===== src/rtl/vending_pkg.sv =====
// rtl/vending_pkg.sv - shared types and coin constants for the coin scheduler
package vending_pkg;

    typedef enum logic [1:0] {
        NICKLE  = 2'd0,
        DIME    = 2'd1,
        QUARTER = 2'd2
    } coin_e;

    localparam logic [2:0] NICKLE_VALUE  = 3'd1;
    localparam logic [2:0] DIME_VALUE    = 3'd2;
    localparam logic [2:0] QUARTER_VALUE = 3'd5;

    localparam int PRICE_DEFAULT = 4;

    typedef enum logic [2:0] {
        S_IDLE,
        S_ISSUE,
        S_GAP,
        S_WAIT_SODA,
        S_HOLDOFF
    } sched_state_e;

    // Value in nickels of a one-hot coin vector indexed by coin_e.
    function automatic logic [2:0] coin_value(input logic [2:0] onehot);
        coin_value = 3'd0;
        if (onehot[NICKLE])  coin_value = NICKLE_VALUE;
        if (onehot[DIME])    coin_value = DIME_VALUE;
        if (onehot[QUARTER]) coin_value = QUARTER_VALUE;
    endfunction

endpackage


===== src/rtl/rr_arbiter3.sv =====
// rtl/rr_arbiter3.sv - three-way round-robin arbiter, pointer marks highest priority
module rr_arbiter3
    import vending_pkg::*;
(
    input  logic       i_clk,
    input  logic       i_rst_n,
    input  logic [2:0] i_req,
    input  logic       i_advance,
    output logic [2:0] o_grant,
    output logic [1:0] o_ptr
);

    logic [1:0] ptr;
    logic [1:0] ptr_d;
    logic [1:0] c0;
    logic [1:0] c1;
    logic [1:0] c2;

    function automatic logic [1:0] next_idx(input logic [1:0] idx);
        next_idx = (idx == QUARTER) ? NICKLE : idx + 2'd1;
    endfunction

    always_comb begin
        c0      = ptr;
        c1      = next_idx(c0);
        c2      = next_idx(c1);
        o_grant = 3'b000;
        ptr_d   = ptr;
        // The winner's successor becomes the new highest priority.
        if (i_req[c0]) begin
            o_grant[c0] = 1'b1;
            ptr_d       = c1;
        end else if (i_req[c1]) begin
            o_grant[c1] = 1'b1;
            ptr_d       = c2;
        end else if (i_req[c2]) begin
            o_grant[c2] = 1'b1;
            ptr_d       = c0;
        end
    end

    always_ff @(posedge i_clk or negedge i_rst_n) begin
        if (!i_rst_n) begin
            ptr <= NICKLE;
        end else if (i_advance) begin
            ptr <= ptr_d;
        end
    end

    assign o_ptr = ptr;

endmodule


===== src/rtl/coin_scheduler.sv =====
// rtl/coin_scheduler.sv - paces detected coins into the vending machine one at a time
module coin_scheduler
    import vending_pkg::*;
#(
    parameter int MAX_PEND = 3,
    parameter int GAP      = 2,
    parameter int HOLD     = 2,
    parameter int PRICE    = PRICE_DEFAULT
) (
    input  logic       i_clk,
    input  logic       i_rst_n,
    input  logic       i_nickle_det,
    input  logic       i_dime_det,
    input  logic       i_quarter_det,
    input  logic       i_soda,
    output logic       o_nickle,
    output logic       o_dime,
    output logic       o_quarter,
    output logic       o_reject,
    output logic       o_busy,
    output logic [2:0] o_credit
);

    localparam int CW   = $clog2(MAX_PEND + 1);
    localparam int TMAX = (GAP > HOLD) ? GAP : HOLD;
    localparam int TW   = (TMAX < 2) ? 1 : $clog2(TMAX + 1);
    localparam logic [CW-1:0] PEND_ONE  = CW'(1);
    localparam logic [CW-1:0] PEND_FULL = CW'(MAX_PEND);

    logic [2:0]    det;
    logic [2:0]    det_q;
    logic [2:0]    ev;
    logic [CW-1:0] pend [3];
    logic [2:0]    req;
    logic [2:0]    grant;
    logic [2:0]    take;
    logic [2:0]    drop;
    logic [1:0]    rr_ptr_unused;
    logic          issue;
    logic [2:0]    coin_q;
    logic          reject_q;
    logic [2:0]    credit;
    logic [2:0]    credit_d;
    logic [3:0]    credit_sum;
    logic [TW-1:0] timer;
    logic [TW-1:0] timer_d;
    sched_state_e  state;
    sched_state_e  state_d;

    assign det  = {i_quarter_det, i_dime_det, i_nickle_det};
    assign ev   = det & ~det_q;
    assign take = grant & {3{issue}};

    always_comb begin
        req  = 3'b000;
        drop = 3'b000;
        for (int i = 0; i < 3; i++) begin
            req[i]  = (pend[i] != '0);
            drop[i] = ev[i] & ~take[i] & (pend[i] == PEND_FULL);
        end
    end

    rr_arbiter3 u_arb (
        .i_clk     (i_clk),
        .i_rst_n   (i_rst_n),
        .i_req     (req),
        .i_advance (issue),
        .o_grant   (grant),
        .o_ptr     (rr_ptr_unused)
    );

    assign credit_sum = {1'b0, credit} + {1'b0, coin_value(grant)};

    always_comb begin
        state_d  = state;
        timer_d  = timer;
        credit_d = credit;
        issue    = 1'b0;
        // A soda outside WAIT_SODA means we lost sync with the machine; same recovery.
        if (i_soda) begin
            credit_d = 3'd0;
            timer_d  = TW'(HOLD);
            state_d  = S_HOLDOFF;
        end else begin
            case (state)
                S_IDLE: begin
                    if ((req != 3'b000) && (credit < 3'(PRICE))) begin
                        issue    = 1'b1;
                        credit_d = credit_sum[3] ? 3'd7 : credit_sum[2:0];
                        state_d  = S_ISSUE;
                    end
                end
                S_ISSUE: begin
                    if (credit >= 3'(PRICE)) begin
                        state_d = S_WAIT_SODA;
                    end else begin
                        timer_d = TW'(GAP);
                        state_d = S_GAP;
                    end
                end
                S_GAP, S_HOLDOFF: begin
                    if (timer != '0) timer_d = timer - TW'(1);
                    if (timer <= TW'(1)) state_d = S_IDLE;
                end
                S_WAIT_SODA: state_d = S_WAIT_SODA;
                default:     state_d = S_IDLE;
            endcase
        end
    end

    always_ff @(posedge i_clk or negedge i_rst_n) begin
        if (!i_rst_n) begin
            state    <= S_IDLE;
            timer    <= '0;
            credit   <= 3'd0;
            coin_q   <= 3'b000;
            reject_q <= 1'b0;
            det_q    <= 3'b000;
            for (int i = 0; i < 3; i++) pend[i] <= '0;
        end else begin
            state    <= state_d;
            timer    <= timer_d;
            credit   <= credit_d;
            coin_q   <= take;
            reject_q <= |drop;
            det_q    <= det;
            for (int i = 0; i < 3; i++) begin
                if (ev[i] && !take[i] && (pend[i] != PEND_FULL)) begin
                    pend[i] <= pend[i] + PEND_ONE;
                end else if (!ev[i] && take[i]) begin
                    pend[i] <= pend[i] - PEND_ONE;
                end
            end
        end
    end

    assign o_nickle  = coin_q[NICKLE];
    assign o_dime    = coin_q[DIME];
    assign o_quarter = coin_q[QUARTER];
    assign o_reject  = reject_q;
    assign o_credit  = credit;
    assign o_busy    = (state != S_IDLE) || (req != 3'b000);

endmodule


===== config.mk =====
export PLATFORM = asap7
export DESIGN_NAME = coin_scheduler
export DESIGN_NICKNAME = d
export VERILOG_FILES = /design/src/rtl/vending_pkg.sv /design/src/rtl/rr_arbiter3.sv /design/src/rtl/coin_scheduler.sv
export SDC_FILE = /design/constraint.sdc
export NUM_CORES = 1
export LEC_CHECK = 0
export ABC_AREA = 1
export BUFFER_PORTS_ARGS = -buffer_cell BUFx2_ASAP7_75t_R
export CORE_UTILIZATION = 60
export CORNER = WC
export CTS_BUF_LIST = BUFx4_ASAP7_75t_R
export CTS_CLUSTER_SIZE = 24
export DETAILED_ROUTE_END_ITERATION = 8
export PLACE_DENSITY_LB_ADDON = 0.2
export SLEW_MARGIN = 25
export SYNTH_ARGS = -nofsm -noshare
export SYNTH_HDL_FRONTEND = slang
export SYNTH_SLANG_ARGS = --single-unit

===== constraint.sdc =====
# times in ps, capacitances in fF
create_clock -name i_clk -period 890 [get_ports i_clk]
set_input_delay 0 -clock i_clk [delete_from_list [all_inputs] [get_ports i_clk]]
set_output_delay 0 -clock i_clk [all_outputs]
set_load 10 [all_outputs]

Yosys cells after proc, flatten, opt, wreduce, memory -nomap -nowiden
Index checks and enable logic that the tools add are counted.
- add/sub/neg operators: 10
- magnitude comparators: 9
- eq/ne operators: 16
- multiplexer cells: 44
- bitwise gates (word level): 12
- reduce and logical (&&, ||, !) cells: 40
- operators by type and width (operator ; count):
    3-bit 2-to-1 mux ; 12
    2-bit 2-to-1 mux ; 13
    2-bit nonzero test ; 10
    1-bit logical AND ; 13
    3-bit != test (second input constant) ; 4
    3-bit case mux with 4 select lines ; 1
    1-bit 2-to-1 mux ; 11
    2-bit by 1-bit adder with 2-bit output (second input constant) ; 5
    2-bit equality test (second input constant) ; 5
    2-bit by 3-bit less-than comparator with 1-bit output (second input constant) ; 3
    3-bit nonzero test ; 3
    2-bit by 1-bit subtractor with 2-bit output (second input constant) ; 4
    1-bit AND ; 6
    3-bit AND ; 2
    1-bit binary-select mux with 2-bit select ; 3
    1-bit demux with 2-bit select ; 3
    3-bit by 2-bit equality test with 1-bit output (second input constant) ; 2
    2-bit by 1-bit greater-or-equal comparator with 1-bit output (second input constant) ; 3
    1-bit zero test ; 6
    2-bit != test (second input constant) ; 3
    2-bit AND reduction ; 3
    3-bit by 3-bit adder with 4-bit output ; 1
    2-bit case mux with 2 select lines ; 1
    3-bit by 1-bit equality test with 1-bit output (second input constant) ; 1
    other kinds (11) ; 13
- bits in registers: 23
- input bits: 6
- output and inout bits: 8
- logic and storage cells: 141

Depth between registers and ports, before layout
Gate-level depths: netlist (run 1).
- word-level depth: 19
- mapped depth: 12
- mapped depth without buffers: 11

Hierarchy
From an unflattened synthesis (run 1), not the netlist that was laid out.
- cell total of the unflattened synthesis: 192
- area total of the unflattened synthesis: 25.428 um^2
- by module, submodules not included (module ; instances ; cells an instance ; area each (um^2) ; seq. area each (um^2)):
    coin_scheduler ; 1 ; 143 ; 19.362 ; 7.961
    rr_arbiter3 ; 1 ; 49 ; 6.065 ; 0.758

Worst setup path before layout (run 1)
No wires, ideal clock.
- path type: register -> register
- start: reg pend[1] in the netlist's numbering
- end: reg credit[1], in the netlist o_credit[1]
- library setup time: 37.3 ps
- data arrival time: 418.8 ps
- data required time: 852.7 ps
- setup slack: 433.9 ps
- cell stages (with the launch flop): 10
- buffers on the path: 0
- clock period less this slack: 456.1 ps
- path through: DFFASRHQNx1 > NAND2x2 > INVx1 > NOR2x2 > NOR3x2 > AOI21x1 > AOI21x1 > XOR2x2 > OAI21x1 > NAND2x1
- longest elaborated chain between the ends: 14
- elaborated cells between the ends (all ways): 22
- classes of those cells: add/sub (1); mux (16); reduce/logical (5)
- ends and longest elaborated chain (item ; line ; source):
    from (decl) ; coin_scheduler.sv:33 ; logic [CW-1:0] pend [3];
    from (signal, indexed assignment) ; coin_scheduler.sv:129 ; pend[i] <= pend[i] + PEND_ONE;
    from (signal, indexed assignment) ; coin_scheduler.sv:131 ; pend[i] <= pend[i] - PEND_ONE;
    2-bit nonzero test * ; coin_scheduler.sv:58 ; req[i] = (pend[i] != '0);
    1-bit binary-select mux with 2-bit select ; rr_arbiter3.sv:36 ; end else if (i_req[c2]) begin
    1-bit 2-to-1 mux (implied by the code) ; rr_arbiter3.sv:36 ;
    3-bit 2-to-1 mux ; rr_arbiter3.sv:36 ;
    3-bit 2-to-1 mux ; rr_arbiter3.sv:33 ; end else if (i_req[c1]) begin
    3-bit 2-to-1 mux ; rr_arbiter3.sv:30 ; if (i_req[c0]) begin
    1-bit 2-to-1 mux ; vending_pkg.sv:27 ; if (onehot[NICKLE]) coin_value = NICKLE_VALUE;
    3-bit 2-to-1 mux ; vending_pkg.sv:28 ; if (onehot[DIME]) coin_value = DIME_VALUE;
    3-bit 2-to-1 mux ; vending_pkg.sv:29 ; if (onehot[QUARTER]) coin_value = QUARTER_VALUE;
    3-bit by 3-bit adder with 4-bit output ; coin_scheduler.sv:72 ; assign credit_sum = {1'b0, credit} + {1'b0, coin_value(grant)};
    3-bit 2-to-1 mux ; coin_scheduler.sv:89 ; credit_d = credit_sum[3] ? 3'd7 : credit_sum[2:0];
    3-bit 2-to-1 mux ; coin_scheduler.sv:87 ; if ((req != 3'b000) && (credit < 3'(PRICE))) begin
    3-bit 2-to-1 mux ; coin_scheduler.sv:85 ; case (state)
    3-bit 2-to-1 mux ; coin_scheduler.sv:80 ; if (i_soda) begin
    to (signal assigned) ; coin_scheduler.sv:123 ; credit <= credit_d;
    to (decl) ; coin_scheduler.sv:42 ; logic [2:0] credit;
Every way passes the cells marked *; elsewhere a longest branch is shown, timed or not. The select of a mux whose other input is x is not followed.
A chain may end at the register's enable or synchronous reset.

Worst setup path in the final report (run 1)
- start: reg u_arb.ptr[1], in the netlist u_arb.o_ptr[1]
- end: reg pend[2] in the netlist's numbering
- longest elaborated chain between the ends: 16
- elaborated cells between the ends (all ways): 37
- classes of those cells: add/sub (2); order compare (6); eq/ne (2); mux (18); bitwise (1); reduce/logical (8)
- ends and longest elaborated chain (item ; line ; source):
    from (decl) ; rr_arbiter3.sv:13 ; logic [1:0] ptr;
    from (signal assigned) ; rr_arbiter3.sv:46 ; ptr <= ptr_d;
    2-bit by 1-bit adder with 2-bit output or 2-bit equality test (tied branches) ; rr_arbiter3.sv:20 ; next_idx = (idx == QUARTER) ? NICKLE : idx + 2'd1;
    2-bit 2-to-1 mux ; rr_arbiter3.sv:20 ;
    2-bit by 1-bit adder with 2-bit output or 2-bit equality test (tied branches) ; rr_arbiter3.sv:20 ;
    2-bit 2-to-1 mux ; rr_arbiter3.sv:20 ;
    2-bit by 3-bit less-than comparator with 1-bit output (implied by the code) or 2-bit by 1-bit greater-or-equal comparator with 1-bit output (tied branches) ; rr_arbiter3.sv:37 ; o_grant[c2] = 1'b1;
    1-bit logical AND (implied by the code) ; rr_arbiter3.sv:37 ;
    1-bit 2-to-1 mux (implied by the code) ; rr_arbiter3.sv:37 ;
    1-bit demux with 2-bit select ; rr_arbiter3.sv:37 ;
    3-bit 2-to-1 mux ; rr_arbiter3.sv:36 ;
    3-bit 2-to-1 mux ; rr_arbiter3.sv:33 ;
    3-bit 2-to-1 mux * ; rr_arbiter3.sv:30 ;
    3-bit AND * ; coin_scheduler.sv:52 ; assign take = grant & {3{issue}};
    1-bit zero test ; coin_scheduler.sv:128 ; if (ev[i] && !take[i] && (pend[i] != PEND_FULL)) begin
    1-bit logical AND (2 in series) ; coin_scheduler.sv:128 ;
    2-bit 2-to-1 mux or 2-bit nonzero test (tied branches) ; -- ;
Marks and branches as above.

==> metrics.cfg, run 1 <==
[status]
outcome = completed

[place]
hpwl_um = 274
portBuffers = 13
place_area_um2 = 24.9
place_congestion = 0.504
pre_cts_slack_ps = 387
place_inst = 240

[worst_setup_path]
r2r_cells = 9
crit_required_ps = 941
worst_ep_arrival_time_ps = 560
r2r_end = pend[2]$_DFFE_PN0P_
crit_path_max_fanout = 7
critPathLaunch = u_arb.o_ptr[1]$_DFFE_PN0P_
critPathLaunchType = register
cp-end-kind = register
reg2reg_from = u_arb.o_ptr[1]$_DFFE_PN0P_
crit_type = register to register
crit_path_end = pend[2]$_DFFE_PN0P_
reg2reg_slack_ps = 382

[pwr]
p_per_area_nw_per_um2 = 5550
pwr-share-comb_pct = 61.3
p_int_mw = 0.0754
vdd_drop_max_v = 0.00205
seqPwrFrac_pct = 29.9
power.share.clock_pct = 8.8
p_leak_nw = 247
p_sw_share_pct = 48.6
power.switching_mw = 0.0716

[route]
wl_m4_um = 21
firstDrtPassIters = 2
drt-total-wl_um = 348
wl_m2_um = 126
routedWlPerCell_um = 1.33
num_vias = 1480
route.detailed.drc = 0
drt-initial-drc-count = 32
viasPerCell = 5.67
wl_m3_um = 193
final_antenna_net_count = 0

[floorplanning]
ioPinCount = 14
start_util_pct = 61.9
core_um2 = 35.9
rows = 22
die-area_um2 = 65.4
dieHeight_um = 8.09
die_x_um = 8.09

[yosys]
ys_types = 28
ys.warnings.count = 1
synth_ff_type = DFFASRHQNx1
synth_common_cells = 30 x INVx1, 23 x DFFASRHQNx1, 19 x NAND2x1
synth_most_common_cell = INVx1
netlist_top_cells_area = DFFASRHQNx1 39%, NAND2x1 7.5%, INVx1 5.9%
synth.ff_latch_count = 23
syn_avg_cell_area_um2 = 0.135
netlist_area_um2 = 22.2
synth_top_area_cell = DFFASRHQNx1
ys_seq_area_share_pct = 39.2
yosysTopAreaCellShare_pct = 39.2
async_reset_ff_share_pct = 100
synthCells = 165

[cts]
cts.clk_slew.worst_paths_ps = 40
cts_made_buffers = 3
clock_sinks = 23
htree_levels = 1
clk_latency_ps = 77
cts_tree = built
cts_root_buf = BUFx4
cts_setup_buffers = 0
cts_max_path_buffers = 2

[global_route]
grt_pass1_wl_um = 603
grt_max_degree = 24
grt_overflow = 0
grt_usage_pct = 7.09
grt_pass1_vias = 1434

[sta]
fin_setup_tns_ps = 0
rsz0062_at_grt = false
setup_viol_count_final = 0
finalCriticalPeriod_ps = 508
slew_headroom_pct = 51.9
hold_viol = 0
tightest_slew_ps = 154
fin_crit_sh_pct = 57.1
slew_viol_final = 0
hold_slack_ps = 5.67
setup_slack_ps = 382
fin_skew_ps = 5.03
max_freq_mhz = 1970

[finish]
fin_cells = 261
final_nets = 224
n_antenna_cell = 0
final_area_um2 = 26.6
syn_to_final_growth_pct = 19.4
fill_cells = 195
drive_gt1_share_pct = 30.9

[min_path]
holdCritPathClass = input pin to async pin

[run]
max-cap-violations = 0

stage by stage:
step / power [mW] / utilization [%]
after floorplan: 0.128 / -
after global placement: 0.132 / 69.4
after detailed placement: 0.134 / 69.4
after CTS: 0.148 / 73.9
after global routing: 0.153 / 73.9
final: 0.147 / 73.9
how the worst min path moves through the flow:
stage / end / slack (ps) / cells past startpoint
after CTS: state[2]$_DFFE_PN0P_ / 6 / 4
after global placement: det_q[1]$_DFF_PN0_ / 9 / 1
final: state[2]$_DFFE_PN0P_ / 6 / 4
after detailed placement: det_q[1]$_DFF_PN0_ / 9 / 1
after global routing: state[2]$_DFFE_PN0P_ / 7 / 4
after floorplan: coin_q[0]$_DFF_PN0_ / -28 / 0
what timing repair did:
item	CTS	global route
endpoints found under the hold margin	35	0
hold buffers	17	0
resized for setup	0	0
layer usage:
metal / GRT usage (%) / vias to the layer above / part of all wire [%]
M1: - / 597 / -
M2: 14.4 / 816 / 36
M3: 16.0 / 60 / 55
M4: 1.76 / 7 / 6.0
M5: 2.05 / 0 / 1.7
M6: 0 / 0 / 0
M7: 0 / - / 0
layout make-up:
cell class	count	area (um^2)	share of cell area, %
multi-input cells	105	11.5	43.4
flip-flops and latches	23	8.72	32.8
repair buffers	30	2.19	8.24
inverters	32	1.44	5.44
well taps	44	1.28	4.83
tie cells	23	1.01	3.79
clock buffers	3	0.306	1.15
clock inverters	1	0.0875	0.329
flip-flops by register name (all words and copies together), names as in the netlist:
| signal | cells |
|---|---|
| pend | 6 |
| coin_q | 3 |
| det_q | 3 |
| o_credit | 3 |
| state | 3 |
| timer | 2 |
| u_arb.o_ptr | 2 |
| o_reject | 1 |
critical path: stages (launching register included):
cell and delay, ps:
DFFASRHQNx1 150, INVx2 39, NAND2x1 33, NOR2x2 37
INVx1 28, AO31x2 44, NAND2x1 24, AND2x2 43
AO21x1 37, XOR2x2 48
power by group through the flow:
| stage | Sequential [mW] | Combinational (mW) | Clock (mW) |
|---|---|---|---|
| global placement | 0.0444 | 0.0880 | 0 |
| detailed placement | 0.0447 | 0.0893 | 0 |
| finish | 0.0441 | 0.0902 | 0.0130 |
| global route | 0.0448 | 0.0943 | 0.0139 |
| CTS | 0.0441 | 0.0904 | 0.0132 |
| floorplan | 0.0400 | 0.0879 | 0 |
cells in the final DEF, fill, tap and decap left out, types with 2 or more instances in the layout:
cell type | Yosys | routed
INVx1 | 30 | 30
BUFx2 | 1 | 30
DFFASRHQNx1 | 23 | 23
TIEHIx1 | 1 | 23
NAND2x1 | 19 | 19
NOR2x1 | 13 | 13
OAI21x1 | 9 | 9
AO21x1 | 9 | 9
AOI21x1 | 8 | 8
AND2x2 | 8 | 8
AND3x1 | 5 | 5
OA21x2 | 5 | 5
NAND2x2 | 4 | 4
NOR2x2 | 4 | 4
OR3x1 | 4 | 4
XOR2x2 | 4 | 4
AOI22x1 | 3 | 3
BUFx4 | 0 | 3
AO31x2 | 2 | 2
AND2x4 | 2 | 2
cells by family after synthesis:
family	count (synthesis)	share of synthesized area (%)
and+or+nand+nor	63	28.9
DFF	23	39.2
other	1	0.197
AOI/OAI and AO/OA	37	19.3
xor gates and xnor gates	5	3.61
buffers and inverters	36	8.79
No activity file was read; power rests on OpenSTA's default activity.
==> run 2, diff against run 1 <==
--- a/config.mk
+++ b/config.mk
@@ -5,7 +5,7 @@
 export SDC_FILE = /design/constraint.sdc
 export NUM_CORES = 1
 export LEC_CHECK = 0
-export ABC_AREA = 1
+export ABC_AREA = 0
 export BUFFER_PORTS_ARGS = -buffer_cell BUFx2_ASAP7_75t_R
 export CORE_UTILIZATION = 60
 export CORNER = WC
==> constraint.sdc (replaced) <==
# times in ps, capacitances in fF
create_clock -name i_clk -period 480 [get_ports i_clk]
set_input_delay 0 -clock i_clk [delete_from_list [all_inputs] [get_ports i_clk]]
set_output_delay 0 -clock i_clk [all_outputs]
set_load 10 [all_outputs]
==> run 2 against run 1 <==
Net effect: core utilization shrank 1.0 points; synthesized cell count decreased by 9.1%; design area down 2.3%; total power rose by 42%; die area decreased by 1.5%; final cell count decreased by 5.7%; critical path depth decreased by 4; clock power increased by 81%; sequential share of layout area is 0.76 points higher; setup slack got worse by 360 ps; flip-flop and latch count is the same.
==> metrics.cfg, run 2 <==
[sta]
rsz0062_at_grt = false
slew_headroom_pct = 52.9  ; +1.0 points
finalCriticalPeriod_ps = 455  ; -53.5 ps
hold_viol = 0  ; unchanged
fin_crit_sh_pct = 94.7  ; +38 points
slew_viol_final = 0  ; unchanged
fin_skew_ps = 4.38  ; -0.650 ps
fin_setup_tns_ps = 0  ; unchanged
max_freq_mhz = 2200  ; +12%
tightest_slew_ps = 151  ; -3.20 ps
setup_viol_count_final = 0  ; unchanged

[yosys]
netlist_top_cells_area = DFFASRHQNx1 40%, NAND2x1 4.8%, AOI21x1 3.7%
synth_common_cells = 23 x DFFASRHQNx1, 17 x INVx1, 12 x NAND2x1
ys.warnings.count = 1  ; unchanged
synthCells = 150  ; -9.1%
netlist_area_um2 = 21.8  ; -2.0%
yosysTopAreaCellShare_pct = 40.0  ; +0.81 points
synth_most_common_cell = DFFASRHQNx1
async_reset_ff_share_pct = 100  ; unchanged
synth.ff_latch_count = 23  ; unchanged
ys_seq_area_share_pct = 40.0  ; +0.81 points
ys_types = 35  ; +25%
synth_top_area_cell = DFFASRHQNx1
synth_ff_type = DFFASRHQNx1
syn_avg_cell_area_um2 = 0.145  ; +7.8%

[route]
drt-total-wl_um = 358  ; +2.9%
viasPerCell = 6.15  ; +8.5%
final_antenna_net_count = 0  ; unchanged
drt-initial-drc-count = 22  ; -31%
routedWlPerCell_um = 1.46  ; +9.1%
firstDrtPassIters = 2  ; unchanged
num_vias = 1513  ; +2.2%
route.detailed.drc = 0  ; unchanged

[worst_setup_path]
cp-end-kind = register
reg2reg_from = pend[3]$_DFFE_PN0P_
crit_required_ps = 530  ; -411 ps
critPathLaunchType = register
crit_path_max_fanout = 7  ; unchanged
crit_type = register to register
worst_ep_arrival_time_ps = 505  ; -55 ps
reg2reg_slack_ps = 25  ; -357 ps
critPathLaunch = pend[3]$_DFFE_PN0P_

[cts]
ctsHoldBuffers = 16  ; -1
cts_max_path_buffers = 2  ; unchanged
clk_latency_ps = 76  ; about the same
cts_made_buffers = 3  ; unchanged
cts_setup_buffers = 0  ; unchanged
htree_levels = 1  ; unchanged
cts_root_buf = BUFx4
cts.clk_slew.worst_paths_ps = 38  ; -2 ps
clock_sinks = 23  ; unchanged
cts_resized = 0  ; unchanged
cts_tree = built

[floorplanning]
rows = 22  ; unchanged
die_x_um = 8.03  ; -0.77%
start_util_pct = 61.2  ; -0.71 points
ioPinCount = 14  ; unchanged
core_um2 = 35.6  ; -0.89%
dieHeight_um = 8.03  ; -0.77%
die-area_um2 = 64.4  ; -1.5%

[finish]
final_nets = 209  ; -6.7%
fill_cells = 188  ; -3.6%
layout_common_cells = 38 x BUFx2, 23 x DFFASRHQNx1, 23 x TIEHIx1
fin_util_pct = 72.9  ; -1.0 points
largest_register_ffs = 6  ; unchanged
final_common_cell = BUFx2
n_antenna_cell = 0  ; unchanged
syn_to_final_growth_pct = 19.1
drive_gt1_share_pct = 38.1  ; +7.2 points
largest-register = pend
fin_cells = 246  ; -5.7%

[pwr]
power.switching_mw = 0.0935  ; +31%
pwr-share-comb_pct = 56.7  ; -4.6 points
power.share.clock_pct = 11.3  ; +2.5 points
p_sw_share_pct = 44.8  ; -3.8 points
p_int_mw = 0.115  ; +52%
vdd_drop_max_v = 0.00223  ; +8.8%
p_per_area_nw_per_um2 = 8030  ; +45%
power_mw = 0.209  ; +42%
p_leak_nw = 249  ; +0.67%
seqPwrFrac_pct = 32.0  ; +2.1 points

[place]
place_congestion = 0.499  ; -1.0%
place_inst = 226  ; -5.8%
hpwl_um = 281  ; +2.2%
portBuffers = 13  ; unchanged

[global_route]
grt_pass1_wl_um = 624  ; +3.5%
grt_max_degree = 24  ; unchanged
grt_overflow = 0  ; unchanged
grt_pass1_vias = 1494  ; +4.2%
grt_usage_pct = 7.23  ; +0.14 points

[min_path]
min_from = i_nickle_det
holdCritPathClass = input pin to register

[status]
outcome = completed

[run]
max-cap-violations = 0  ; unchanged

run 2: cell types whose count changed after synthesis, moves of 4 or more:
cell	before	now
NOR2x1	13	3
NAND2x2	4	0
BUFx2	1	6
OR3x1	4	8
NOR2x2	4	0
INVx1	30	17
NAND2x1	19	12
AND4x1	0	5
run 2: stage by stage:
stage,hold WS (ps),worst slack [ps],instance area [um^2]
2_1_floorplan,-28.2,18.3,22.8
3_3_place_gp,9.06,32.2,24.4
3_5_place_dp,9.62,27.6,24.4
4_1_cts,0.192,27.5,26.0
5_1_grt,0.494,12.8,26.0
6_report,1.68,25.2,26.0
run 2: routing by layer:
| layer | GRT usage (%) | wire [um] | up-vias |
|---|---|---|---|
| M7 | 0 | 0 | - |
| M6 | 0 | 0 | 0 |
| M5 | 2.05 | 12 | 0 |
| M4 | 1.38 | 28 | 10 |
| M3 | 16.6 | 195 | 63 |
| M2 | 14.8 | 121 | 841 |
| M1 | - | - | 599 |
run 2: cells by family after synthesis:
logic type             Yosys count  share of synthesized area, %
AND/OR/NAND/NOR                 52                          24.2
buffers and inverters           29                          9.17
other                            1                         0.201
AO/OA/AOI/OAI                   41                          23.5
XOR/XNOR                         4                          2.95
flip-flops                      23                          40.0
run 2: area by class of cell:
cell class	count	area, um^2	area share, %
Sequential cell	23	8.72	33.6
Tie cell	23	1.01	3.88
Tap cell	44	1.28	4.94
Clock inverter	1	0.0875	0.337
Inverter	17	0.758	2.92
Timing Repair Buffer	38	2.77	10.7
Multi-Input combinational cell	97	11.0	42.5
Clock buffer	3	0.306	1.18
run 2: worst paths after layout:
check | to | cells past startpoint
setup / recovery | o_reject$_DFF_PN0_ | 5
hold / removal | det_q[0]$_DFF_PN0_ | 4
setup reg to reg | o_reject$_DFF_PN0_ | 5
hold reg to reg | timer[0]$_DFFE_PN0P_ | 2
max in group asynchronous | pend[2]$_DFFE_PN0P_ | 4
min in group asynchronous | timer[0]$_DFFE_PN0P_ | 4
run 2: power by group through the flow:
| stage | logic [mW] | clock network (mW) | registers, mW |
|---|---|---|---|
| after detailed placement | 0.116 | 0 | 0.0678 |
| after CTS | 0.118 | 0.0241 | 0.0667 |
| after floorplan | 0.113 | 0 | 0.0611 |
| after global placement | 0.114 | 0 | 0.0674 |
| after global routing | 0.123 | 0.0248 | 0.0677 |
| final | 0.118 | 0.0235 | 0.0667 |
run 2: worst max-delay path: stages (launching register included):
cell and delay (ps):
DFFASRHQNx1 122, AND4x2 81, AOI211x1 50, AND4x1 65
OR4x1 78, NAND3x2 31
